==> src/rtl/cam_lookup_ctrl.sv <==
// Front-end controller for the CAM: allocates free slots on store, runs one seek at a time, and frees the entry on a hit.
// Latency: seek accept -> rsp valid in 2 cycles; stores complete in 1 cycle; backpressure via I_Rsp_Ready (held in RESP, no accepts).
module cam_lookup_ctrl #(
    parameter int LENGTH     = 16,
    parameter int WIDTH_DATA = 32
) (
    input  logic                          clock,
    input  logic                          reset,
    input  logic                          I_St_Valid,
    input  logic [WIDTH_DATA-1:0]         I_St_Data,
    output logic                          O_St_Ready,
    input  logic                          I_Sk_Valid,
    input  logic [WIDTH_DATA-1:0]         I_Sk_Data,
    output logic                          O_Sk_Ready,
    output logic                          O_Rsp_Valid,
    output logic                          O_Rsp_Hit,
    output logic [WIDTH_DATA-1:0]         O_Rsp_Data,
    output logic [$clog2(LENGTH)-1:0]     O_Rsp_Index,
    input  logic                          I_Rsp_Ready,
    output logic                          O_We,
    output logic [$clog2(LENGTH)-1:0]     O_Addr,
    output logic [WIDTH_DATA-1:0]         O_Data,
    output logic                          O_Seek,
    output logic [WIDTH_DATA-1:0]         O_CData,
    output logic [$clog2(LENGTH)-1:0]     O_Sel,
    input  logic                          I_Hit,
    input  logic [WIDTH_DATA-1:0]         I_Data,
    input  logic [LENGTH-1:0]             I_Valid,
    output logic [$clog2(LENGTH+1)-1:0]   O_Count,
    output logic                          O_Full,
    output logic                          O_Empty
);
    localparam int AW = $clog2(LENGTH);
    localparam int CW = $clog2(LENGTH + 1);

    localparam logic [1:0] ST_IDLE = 2'd0;
    localparam logic [1:0] ST_SEEK = 2'd1;
    localparam logic [1:0] ST_RESP = 2'd2;

    logic [1:0]            state_q, state_d;
    logic [LENGTH-1:0]     occ_q, occ_d;
    logic [CW-1:0]         count_q, count_d;
    logic [WIDTH_DATA-1:0] key_q, key_d;
    logic                  rsp_hit_q, rsp_hit_d;
    logic [WIDTH_DATA-1:0] rsp_data_q, rsp_data_d;
    logic [AW-1:0]         rsp_idx_q, rsp_idx_d;

    logic          idle;
    logic          seeking;
    logic          st_acc;
    logic          sk_acc;
    logic [AW-1:0] free_idx;
    logic [AW-1:0] sel_idx;

    // Lowest-index priority encoders; scanning downward lets the lowest index win.
    always_comb begin
        free_idx = '0;
        for (int i = LENGTH - 1; i >= 0; i--) begin
            if (!occ_q[i]) free_idx = AW'(i);
        end
    end

    always_comb begin
        sel_idx = '0;
        for (int i = LENGTH - 1; i >= 0; i--) begin
            if (I_Valid[i]) sel_idx = AW'(i);
        end
    end

    // Outputs are gated with reset so the port state is quiet while reset is held.
    assign idle        = (state_q == ST_IDLE) & ~reset;
    assign seeking     = (state_q == ST_SEEK) & ~reset;
    assign O_Full      = (count_q == CW'(LENGTH));
    assign O_Empty     = (count_q == '0);
    assign O_Count     = count_q;
    assign O_Sk_Ready  = idle;
    assign O_St_Ready  = idle & ~O_Full & ~I_Sk_Valid;
    assign sk_acc      = idle & I_Sk_Valid;
    assign st_acc      = O_St_Ready & I_St_Valid;
    assign O_We        = st_acc;
    assign O_Addr      = st_acc ? free_idx : '0;
    assign O_Data      = st_acc ? I_St_Data : '0;
    assign O_Seek      = seeking;
    assign O_CData     = seeking ? key_q : '0;
    assign O_Sel       = seeking ? sel_idx : '0;
    assign O_Rsp_Valid = (state_q == ST_RESP) & ~reset;
    assign O_Rsp_Hit   = rsp_hit_q;
    assign O_Rsp_Data  = rsp_data_q;
    assign O_Rsp_Index = rsp_idx_q;

    always_comb begin
        state_d    = state_q;
        occ_d      = occ_q;
        count_d    = count_q;
        key_d      = key_q;
        rsp_hit_d  = rsp_hit_q;
        rsp_data_d = rsp_data_q;
        rsp_idx_d  = rsp_idx_q;
        case (state_q)
            ST_IDLE: begin
                if (sk_acc) begin
                    key_d   = I_Sk_Data;
                    state_d = ST_SEEK;
                end else if (st_acc) begin
                    occ_d[free_idx] = 1'b1;
                    count_d         = count_q + CW'(1);
                end
            end
            ST_SEEK: begin
                state_d = ST_RESP;
                if (I_Hit) begin
                    rsp_hit_d      = 1'b1;
                    rsp_data_d     = I_Data;
                    rsp_idx_d      = sel_idx;
                    occ_d[sel_idx] = 1'b0;
                    count_d        = count_q - CW'(1);
                end else begin
                    rsp_hit_d  = 1'b0;
                    rsp_data_d = '0;
                    rsp_idx_d  = '0;
                end
            end
            ST_RESP: begin
                if (I_Rsp_Ready) state_d = ST_IDLE;
            end
            default: state_d = ST_IDLE;
        endcase
    end

    always_ff @(posedge clock) begin
        if (reset) begin
            state_q    <= ST_IDLE;
            occ_q      <= '0;
            count_q    <= '0;
            key_q      <= '0;
            rsp_hit_q  <= 1'b0;
            rsp_data_q <= '0;
            rsp_idx_q  <= '0;
        end else begin
            state_q    <= state_d;
            occ_q      <= occ_d;
            count_q    <= count_d;
            key_q      <= key_d;
            rsp_hit_q  <= rsp_hit_d;
            rsp_data_q <= rsp_data_d;
            rsp_idx_q  <= rsp_idx_d;
        end
    end
endmodule

==> config.mk <==
export PLATFORM = ihp-sg13g2
export DESIGN_NAME = cam_lookup_ctrl
export DESIGN_NICKNAME = d
export VERILOG_FILES = /design/src/rtl/cam_lookup_ctrl.sv
export SDC_FILE = /design/constraint.sdc
export NUM_CORES = 1
export LEC_CHECK = 0
export BUFFER_PORTS_ARGS = -buffer_cell sg13g2_buf_1
export CAP_MARGIN = 20
export CORE_ASPECT_RATIO = 0.75
export CORE_MARGIN = 20
export CORE_UTILIZATION = 25
export DETAILED_ROUTE_END_ITERATION = 7
export GPL_ROUTABILITY_DRIVEN = 1
export PLACE_DENSITY = 0.45
export SYNTH_ARGS = -nofsm -noshare
export SYNTH_HDL_FRONTEND = slang
export SYNTH_SLANG_ARGS = --single-unit
==> constraint.sdc <==
create_clock -name clock -period 2.1 [get_ports clock]
set_input_delay 0.21 -clock clock [delete_from_list [all_inputs] [get_ports clock]]
set_output_delay 0.21 -clock clock [all_outputs]
set_load 0.05 [all_outputs]
==> summary by stage, run 1 <==
Critical path
The critical path startpoint category is a flip-flop. The slowest stage cell on the critical path is buf_1. The required arrival time at the worst endpoint is between 1.5 and 2 ns. The signal on the critical path passes through inv_1 > nand2_1 > nor2_1 > buf_1 > buf_1 > nor2b_1 > buf_1. By startpoint and endpoint, the worst setup path is classified as reg -> out. STA classifies the critical path endpoint as a primary output.

The number of buffers and inverters on the critical path is 4. The library cell appearing most often on the critical path is buf_1. Broken down by cell family, the worst path's largest delay share belongs to buffers and inverters. Data on the critical path arrives at its endpoint at roughly 1.7 ns. The top fanout value on the critical path is 8. In this design, the stage delay of the slowest critical-path cell is ~0.23 ns.

STA
After layout, the minimum clock period comes to 1.88 ns. The achievable clock frequency is 0.533 GHz. The number of max-fanout violations in the final report came to 1. The clock arrives with 0.00532 ns of skew. Setup violations remaining at the end of the flow were counted as 0. Setup repair after global routing left no endpoint under its margin. In this run the tightest slew margin relative to its limit is 82.6%. The tightest hold margin is 0.0853 ns.

The final critical-path share of the clock period is between 80% and 90%. The number of hold violations in the final report is 0. At the pin with the least slew margin, the transition time is 0.436 ns.

The max-slew violation count is 0. Summed over all failing endpoints, the final setup total negative slack is 0 ns.

Final layout
Once layout is complete, the cells apart from fillers number between 900 and 1000. Leaving out fill and tap cells, the most frequent cell in the layout is buf_1. In the layout the commonest cells are buf_1 (256), nand2_1 (116), dfrbpq_1 (92), tiehi (92), a21oi_1 (86). After routing the design area is ~13000 sq um. The number of antenna diodes in the final layout is 0. The area growth from synthesis to layout is 41.8%. The final net count is roughly 1100. The proportion of layout cells with a drive suffix above 1 is 6.78%.

Pwr
The power density over the cells is about 360 nW/um^2. The total power consumption of the routed design is 4.60 mW. In this run the static leakage power is 1430 nW. The maximum VDD drop is 3680 uV.

Synthesis
The average cell area after synthesis is around 15 sq um. Synthesis inferred 92 register bits. In this run the cell area of the synthesized design comes to 9070 sq um.

Yosys attributes the largest share of cell area to dfrbpq_1 (50%), nand2_1 (9.3%), a21oi_1 (8.6%). Among all flip-flop cells after synthesis, the most frequent one is dfrbpq_1. Summed over all instances, the cell type with the most area after synthesis is dfrbpq_1. Of the post-synthesis cell area, the dominant cell type holds 49.7%.

The warning count from the yosys run is 1. The number of different library cells used by synthesis comes to 36. The sequential area share after synthesis is 49.7%. The cell count after synthesis came out at 609.

Detailed routing
The count of antenna-violating nets left after detailed routing is 0. In the routed layout, each cell is associated on average with a via count of 5.16. The number of DRC violations after detailed-routing iteration 0 is between 100 and 150. The via total after detailed routing is between 5000 and 6000. The number of optimization iterations in the first detailed-route pass is 4.

The detailed-route DRC error count is 0. Wires add up to approximately 26000 microns. After detailed routing, the average wire length per cell comes to 27.0 microns.

Clock tree
Buffers inserted to repair hold after CTS numbered 0. TritonCTS built the clock tree. In this run the number of H-tree levels came out at 4.

The total clock sinks is 92. The insertion delay of the later-clocked pin in the worst-skew pair is 0.29 ns. The clock-pin slew on the worst setup and hold paths is 0.03 ns. The number of clock buffers inserted by TritonCTS is 17. The largest buffer count on any clock path is 2. Clock tree synthesis selected as its root buffer the cell buf_8. The count of buffers added by post-CTS timing repair for setup is 0. The post-cts sizing count is 0.

Global route
The initial antenna violation count was 0. Entering global routing, the biggest net connects 17 pins. In the global route stage, Metal4 resource usage came out at 0%. For this run, global-route usage on Metal2 was measured as 14.5%.

The overall overflow remaining after global route is 0. The Metal3 usage in global routing is between 10% and 20%. The first-pass GRT wire length is around 39000 microns. The global router's overall resource usage is 6.50%. The layer flagged by global routing as most heavily used is Metal2. The number of global-route vias before repair is 5308.

Min path
The type of the worst min-delay path is in -> reg.

Place
The count of input and output buffers is 238. The wire-length estimate of the detail-placed layout is 22400 microns. The placed instance count is 952. The post-place instance area is 12100 sq um. Routability-driven placement finished with a final weighted congestion of 0.583.

Job
Across the run, the number of max-cap violations was 0.

Run status
The final reports fail on fanout limit. The flow ran to the end, but the final reports show violations.

Die
239 I/O pins were placed. The die covers about 53000 sq um. The height of the chip is 205 microns.

The die is 260 microns wide. In this run the standard cell core region covers roughly 35000 sq um. Across the placement rows, the number of tap cells is 0. The floorplan has 42 rows.

For this configuration, the core starts out at a cell density of 26.0%.
cells by family after synthesis:
kind of cell    share of synthesized area, %
compound gates                          12.3
xor+xnor                               0.960
buf+inv                                 5.58
flops                                   49.7
mux                                    0.200
other cells                           0.0800
simple gates                            31.2
flip-flops by register name (all words and copies together) (netlist names):
signal,flops
state_q,2
O_Rsp_Data,32
O_Count,5
key_q,32
O_Rsp_Hit,1
occ_q,16
O_Rsp_Index,4
through the flow:
step / worst slack, ns / utilization, %
5_1_grt: 0.0286 / 36.9
4_1_cts: 0.184 / 36.9
2_1_floorplan: 0.295 / -
3_5_place_dp: 0.465 / 34.7
3_3_place_gp: 0.449 / 34.7
6_report: 0.224 / 36.9
worst min-delay path, delay by kind of cell:
| family | cells | cell delay, ns |
|---|---|---|
| buffers and inverters | 1 | 0.05 |
| AOI/OAI and AO/OA | 1 | 0.05 |
| and+or+nand+nor | 1 | 0.03 |
per-layer routing:
metal / wire length (microns) / part of all wire (%)
Metal2: 13100 / 50
Metal3: 13100 / 50
Metal4: 115 / 0.44
Metal5: 0 / 0
Yosys cell counts, drive strengths merged, types with 3 or more instances:
cell and n:
a21oi 87, or3 3, buf 41, nand3 39, xnor2 5, nand2 117, a221oi 9, nand2b 10
nor4 9, and2 74, a22oi 5, inv 24, nor2 38, or2 5, dfrbpq 92, o21ai 12
nor2b 10, nor3 17
report_power, final:
| part | internal (mW) | switching, mW |
|---|---|---|
| clock network | 1.14 | 0.565 |
| registers | 2.44 | 0.0234 |
| logic | 0.139 | 0.279 |
| total | 3.73 | 0.868 |
worst paths after layout:
kind,depth (start not counted),slack (ns),to,from
worst max-delay path,7,0.22,O_Sel[1],state_q[1]
worst min-delay path,3,0.09,key_q[20],I_Sk_Data[20]
worst max register to register,8,0.60,O_Rsp_Data[16],state_q[1]
worst min register to register,2,0.29,O_Rsp_Data[11],O_Rsp_Data[11]
cell type report:
cell class | count | area, sq um
fill | 2288 | 22000
sequential | 92 | 4510
multi-input combinational | 451 | 4050
timing repair buffer | 293 | 2730
clock buffer | 17 | 749
tie | 92 | 668
inverter | 24 | 136
clock inverter | 4 | 21.8
Power figures use the tool's default switching activity.
==> inputs of run 2 (changes only) <==
- ABC_AREA: not set -> 1
- PLACE_DENSITY: 0.45 -> 0.46
==> run 2 against run 1 <==
  * The run still ends with fanout limit unresolved
  * Power rose by 0.58%
  * Area after synthesis shrank 2.0%
  * Flip-flop and latch count unchanged
  * Clock skew down 0.0019 ns
  * Synthesized cell count grew 2.3%
  * Utilization rose by 0.11 points
  * Combinational power rose by 4%
  * Highest routed layer unchanged
==> summary by stage, run 2 <==
Synthesis
Sorting the synthesized cells by area gives the leading types as dfrbpq_1 (51%), nor2_1 (8.2%), a21oi_1 (6.1%). By count the netlist is led by nor2_1 (100), dfrbpq_1 (92), inv_1 (78). The sequential area share after synthesis is approximately 51%.

The register bit count reported by yosys is 92. After synthesis, the mean cell area works out to 14.3 sq um. The dominant synthesized flop cell is dfrbpq_1. The cell type with the largest total area after synthesis is dfrbpq_1. The most common cell in the synthesized netlist is nor2_1. The distinct cell type count of the synthesized netlist is 29. The warning count from the yosys run is 1. The area fraction of the dominant cell type after synthesis is 50.7%.

The total standard cell area after synthesis is ~8900 sq um. The number of standard cells after synthesis is roughly 620.

Die
The region available for standard cell placement spans 34500 sq um. The floorplan has between 40 and 50 rows. The die covers between 50000 and 60000 sq um. The starting utilization of the core area is 25.7%. The well-tap cell count is 0. The die boundary width is 258 microns. The count of pins on the block boundary is 239. The height of the chip is approximately 200 microns.

Critical path
The critical path startpoint category is a flip-flop. The top fanout value on the critical path is 8. STA classifies the critical path endpoint as a primary output. The critical path data arrival time is around 1.7 ns. For the worst flop-to-flop path, the logic depth is 20.

The critical path class is reg -> out. Data on the critical path is required at its endpoint by 1.89 ns. The setup slack of the most critical reg-to-reg path is 0.58 ns.

Final layout
The final non-filler cell area is 12800 sq um. The area growth from synthesis to layout is 43.8%. The library cell used most frequently in the layout, excluding fill and tap cells, is buf_1. The final net count is 1104. In the layout the commonest cells are buf_1 (244), nor2_1 (100), dfrbpq_1 (92), tiehi (92), inv_1 (82). Cells with a size suffix above 1 make up around 8.6% of the layout. 0 antenna diodes ended up in the layout.

Global route
The first-pass GRT wire length is 38000 microns. The overall overflow remaining after global route is 0. The maximum number of pins on one net before global-route repair is 17.

For this run, the total global-route usage over all layers was measured as under 10%. The number of global-route vias before repair is 5357. The initial antenna violation count was 0.

Clock tree
After clock tree synthesis, the clock-pin slew on the worst setup and hold paths is about 0.030 ns. The insertion delay of the later-clocked pin in the worst-skew pair is 0.29 ns. TritonCTS built the clock tree. The cell sitting at the root of the clock tree is a buf_8. The largest buffer count on any clock path is 2. The number of clock buffers inserted by TritonCTS is 17. The count of buffers added by post-CTS timing repair for setup is 0. The H-tree generated during clock tree synthesis spans 4 levels. The total clock sinks is 92.

STA
The max-slew violation count is 0. In this run the tightest slew margin relative to its limit is about nine tenths. The transition time of the tightest slew-check pin is 0.276 ns. Setup slack on the critical path of the routed design comes to 0.200 ns.

The achievable clock frequency is around 0.53 GHz. The clock arrives with 0.00339 ns of skew. The number of max-fanout violations in the final report is 1. The number of hold violations in the final report is 0. The final setup violation count is 0. The setup TNS is 0 ns. Setup repair after global routing left no endpoint under its margin.

The worst path uses between 90% and 100% of the clock period. The clock period minus worst slack is 1.90 ns.

Pwr
For this design the ratio of total power to cell area is between 300 and 400 nW/um^2. The total power consumption of the routed design is about 4.6 mW. The analysis attributes to cell leakage a power of 1420 nW. The maximum VDD drop is slightly above 4000 uV.

Min path
The count of cells along the worst hold path is 3. The tightest min-delay check is of the in -> reg type.

Detailed routing
After detailed routing, the average wire length per cell comes to ~26 microns. For this block, the routed nets add up to 25400 microns of wire. The via total after detailed routing is roughly 5000. In this run, the number of DRC markers left after iteration 0 of detailed routing was 162. After detailed routing, the number of vias per cell comes to 5.02. The first detailed-routing pass took 4 iterations. After detailed routing, the number of remaining DRC violations is 0. The count of antenna-violating nets left after detailed routing is 0.

Run status
The flow ran to the end, but the final reports show violations. The final reports fail on fanout limit.

Job
The max capacitance violation total is 0.

Place
OpenSTA, run right after detailed placement, puts the worst setup slack at 0.446 ns. The placed instances occupy a cell area of 12000 sq um. The HPWL after detailed placement is 21800 microns. The final weighted congestion in routability-driven placement is 0.543. Input and output buffers added on the ports amount to roughly 240.
-- run 2: final timing paths --
| path | from | to |
|---|---|---|
| setup reg to reg | occ_q[15] | occ_q[12] |
| hold reg to reg | key_q[19] | key_q[19] |
| hold / removal | I_Data[31] | O_Rsp_Data[31] |
| setup / recovery | state_q[1] | O_CData[23] |
-- run 2: critical path, stage by stage (launching register included) --
cell,delay (ns)
dfrbpq_1,0.21
nor2_2,0.15
inv_1,0.16
nor2_1,0.10
inv_1,0.12
buf_2,0.17
buf_1,0.17
nor2_1,0.08
buf_1,0.23
-- run 2: final cells by class --
class / count / area [sq um]
Timing Repair Buffer: 289 / 2770
Inverter: 85 / 494
Clock buffer: 17 / 749
Multi-Input combinational cell: 409 / 3580
Fill cell: 2291 / 21700
Tie cell: 92 / 668
Sequential cell: 92 / 4510
Clock inverter: 4 / 21.8
-- run 2: cells by family after synthesis --
group | count (synthesis) | synth area share, %
simple gates | 258 | 23.9
buf+inv | 121 | 8.94
compound gates | 149 | 16.0
other cells | 1 | 0.0817
xor+xnor | 2 | 0.327
flops | 92 | 50.7
-- run 2: metrics by stage --
| stage | hold WS, ns | std cells | utilization, % |
|---|---|---|---|
| floorplan | 0.269 | 714 | - |
| CTS | 0.0642 | 988 | 37.0 |
| finish | 0.0994 | 988 | 37.0 |
| global placement | 0.282 | 967 | 34.8 |
| global route | 0.0840 | 988 | 37.0 |
| detailed placement | 0.282 | 967 | 34.8 |
-- run 2: where the power goes --
| group | switching [mW] | internal [mW] |
|---|---|---|
| clock | 0.566 | 1.14 |
| combinational | 0.289 | 0.144 |
| sequential | 0.0174 | 2.46 |
| total | 0.873 | 3.75 |
-- run 2: what timing repair did --
item | 4_1_cts | 5_1_grt
resized for setup | 0 | 2
hold buffers | 0 | 0
endpoints found under the setup margin | 0 | 2
-- run 2: per-layer routing --
layer	up-vias	track usage (%)	wire, microns
Metal5	-	0	0
Metal2	2188	14.5	12800
Metal4	0	0	315
Metal1	2728	-	-
Metal3	46	11.6	12300
==> inputs of run 3 (changes only) <==
--- a/config.mk
+++ b/config.mk
@@ -11,3 +11,2 @@
 export CORE_ASPECT_RATIO = 0.75
-export CORE_MARGIN = 20
 export CORE_UTILIZATION = 25
==> constraint.sdc (replaced) <==
create_clock -name clock -period 2.1 [get_ports clock]
set_input_delay 0.315 -clock clock [delete_from_list [all_inputs] [get_ports clock]]
set_output_delay 0.315 -clock clock [all_outputs]
set_load 0.05 [all_outputs]
==> run 3 against run 2 <==
  * The flow still finishes with violations (fanout limit)
  * Critical path type unchanged
  * Sequential share of layout area is 0.64 points lower
  * Power grew 0.20%
  * Combinational power up 2%
  * Critical endpoint is now O_Addr[0]
  * Cell area increased by 1.8%
  * Worst setup slack better by 0.013 ns
  * Non-clock buffer count grew 11
  * Flip-flop and latch count did not move
  * Critical path depth is 10 higher
  * Cell count rose by 1.1%
==> summary by stage, run 3 (synthesized netlist as in run 2, its figures left out) <==
Detailed routing
The detailed-route wire length per cell is 24.5 microns. In the detailed route, the total length drawn on Metal3 is 11600 microns. For this block, wires on Metal2 add up to 12700 microns. The number of DRC violations after detailed-routing iteration 0 is around 130.

The count of nets left with antenna violations once routing finished came out at 0. The overall routed net length is between 20000 and 25000 microns. The first TritonRoute pass finished after 4 iterations. For this run, design rule violations remaining after detail routing come to 0. Wire segments on Metal4 add up to 187 microns in the final route. The detailed router placed 4952 vias in this run. Using the TritonRoute via totals, the vias-per-cell ratio works out to around 5.

Clock tree
Clock tree synthesis selected as its root buffer the cell buf_8. The TritonCTS clock tree is built. The total number of H-tree levels is 4. Counting along the longest clock path gives a buffer depth of 2. At the later pin of the worst-skew pair, clock insertion delay measures about 0.3 ns. The total clock sinks is 92. The number of hold buffers added after CTS was 0. After clock tree synthesis, the clock-pin slew on the worst setup and hold paths is ~0.03 ns. The number of clock buffers inserted by TritonCTS is 17.

Final layout
The total area of multi-input combinational cells is 3580 sq um. The top cell types in the final layout, fill and taps aside, are buf_1 (246), nor2_1 (100), dfrbpq_1 (92), tiehi (92), inv_1 (82). Registers take between 4000 and 5000 sq um.

The area growth from synthesis to layout is 46.5%. The most common cell after layout, fill and taps aside is buf_1. The final non-filler cell area is approximately 13000 sq um. The fill cell total of the finished layout is 2273.

The final net count is 1115. The number of antenna repair diodes is 0. The proportion of layout cells with a drive suffix above 1 is 9.51%.

Critical path
The top fanout value on the critical path is 5. For the worst setup path, the data arrival time is around 1.6 ns. The critical path class is reg -> out. STA classifies the critical path endpoint as a primary output. For the worst setup path, the data required time is 1.78 ns. The critical path startpoint category is a flip-flop.

STA
The final critical-path share of the clock period is approximately nine tenths. The max-slew violation count came to 0. The final setup violation count is 0. The clock period minus worst slack is 1.89 ns.

Setup repair after global routing left no endpoint under its margin. The transition time of the tightest slew-check pin is 0.274 ns. The tightest hold margin is ~0.20 ns.

The clock arrives with between 0.01 and 0.015 ns of skew. The number of hold violations in the final report is 0. Headroom to the max-slew limit came out at between 80% and 90%. Derived from the worst setup path, the maximum achievable clock frequency is 0.530 GHz. The smallest setup slack after layout is 0.213 ns.

The setup TNS is 0 ns. The number of max-fanout violations in the final report is 1.

Global route
The number of global-route vias before repair is 5313. The initial antenna violation count was 0. The maximum number of pins on one net before global-route repair is 17.

The first-pass GRT wire length is 36500 microns. The overall overflow remaining after global route is 0. In the global route stage, overall resource usage came out at 6.43%.

Place
Summing all placed instances gives a cell area of 12200 sq um. OpenSTA, run right after detailed placement, puts the worst setup slack at between 0.3 and 0.4 ns. The congestion estimate from routability-driven global placement came to around 0.57. Port buffering added 238 buffers. The HPWL reported at the end of detailed placement is between 20000 and 25000 microns.

Pwr
Summed over all cells, the static leakage comes to roughly 1400 nW. VDD sags by at most 3780 uV. The power density over the cells is 356 nW/um^2. Overall power consumption after layout is estimated at 4.63 mW.

Min path
The type of the worst min-delay path is in -> reg.

Die
The floorplan step defined a core boundary enclosing 34500 sq um. The design received a total of 0 well taps at floorplan. The height of the chip is a little under 200 microns. The floorplan step set the die width to 253 microns.

The total die area is about 50000 sq um. Row generation in the floorplan step produced 42 rows. The starting utilization of the core area is 25.7%. The count of pins on the block boundary is 239.

Run status
The checks that failed: fanout limit. The run finished, with violations left.

Job
The max capacitance violation total is 0.
==> run 3: where the power goes <==
| part | switching, mW | total [mW] | internal [mW] |
|---|---|---|---|
| Combinational | 0.290 | 0.441 | 0.151 |
| Clock | 0.568 | 1.71 | 1.15 |
| Sequential | 0.0179 | 2.48 | 2.46 |
==> run 3: critical path, cell delays in order, from the launching register on <==
cell and delay [ns]:
dfrbpq_1 0.20, inv_1 0.04, nand2_1 0.04, nand2_1 0.04, nand2_1 0.05, nand2_1 0.04, nand2_1 0.05, nand2_1 0.04
nand2_1 0.05, nand2_1 0.04, nand2_1 0.05, nand2_1 0.04, nand2_1 0.05, nand2_1 0.05, nand2_2 0.09, nand2_2 0.07
nand2_2 0.10, nor2_1 0.08, buf_2 0.16
==> run 3: final cells by class <==
class | count | share of cell area [%]
inverters | 85 | 3.79
clock inverters | 4 | 0.167
clock buffers | 17 | 5.76
multi-input cells | 409 | 27.5
flip-flops and latches | 92 | 34.6
repair buffers | 300 | 23.0
tie cells | 92 | 5.13
==> run 3: stage by stage <==
step / utilization [%] / instances
2_1_floorplan: - / 714
3_3_place_gp: 35.4 / 975
3_5_place_dp: 35.4 / 975
4_1_cts: 37.6 / 996
5_1_grt: 37.7 / 999
6_report: 37.7 / 999
==> run 3: final timing paths <==
path,from,to,slack (ns),cells after the start
min reg2reg,key_q[22],key_q[22],0.29,2
max reg2reg,O_Count[0],occ_q[11],0.47,16
min,I_Data[26],O_Rsp_Data[26],0.20,3
max,occ_q[15],O_Addr[0],0.21,18
==> run 3: timing repair <==
item                       4_1_cts  5_1_grt
setup endpoints to repair        0       12
setup buffers                    0        3
gates resized for setup          0        2
==> run 3: per-layer routing <==
metal | part of all wire (%) | global-route usage (%)
Metal3 | 47 | 11.3
Metal5 | 0 | 0
Metal2 | 52 | 14.8
Metal4 | 0.76 | 0
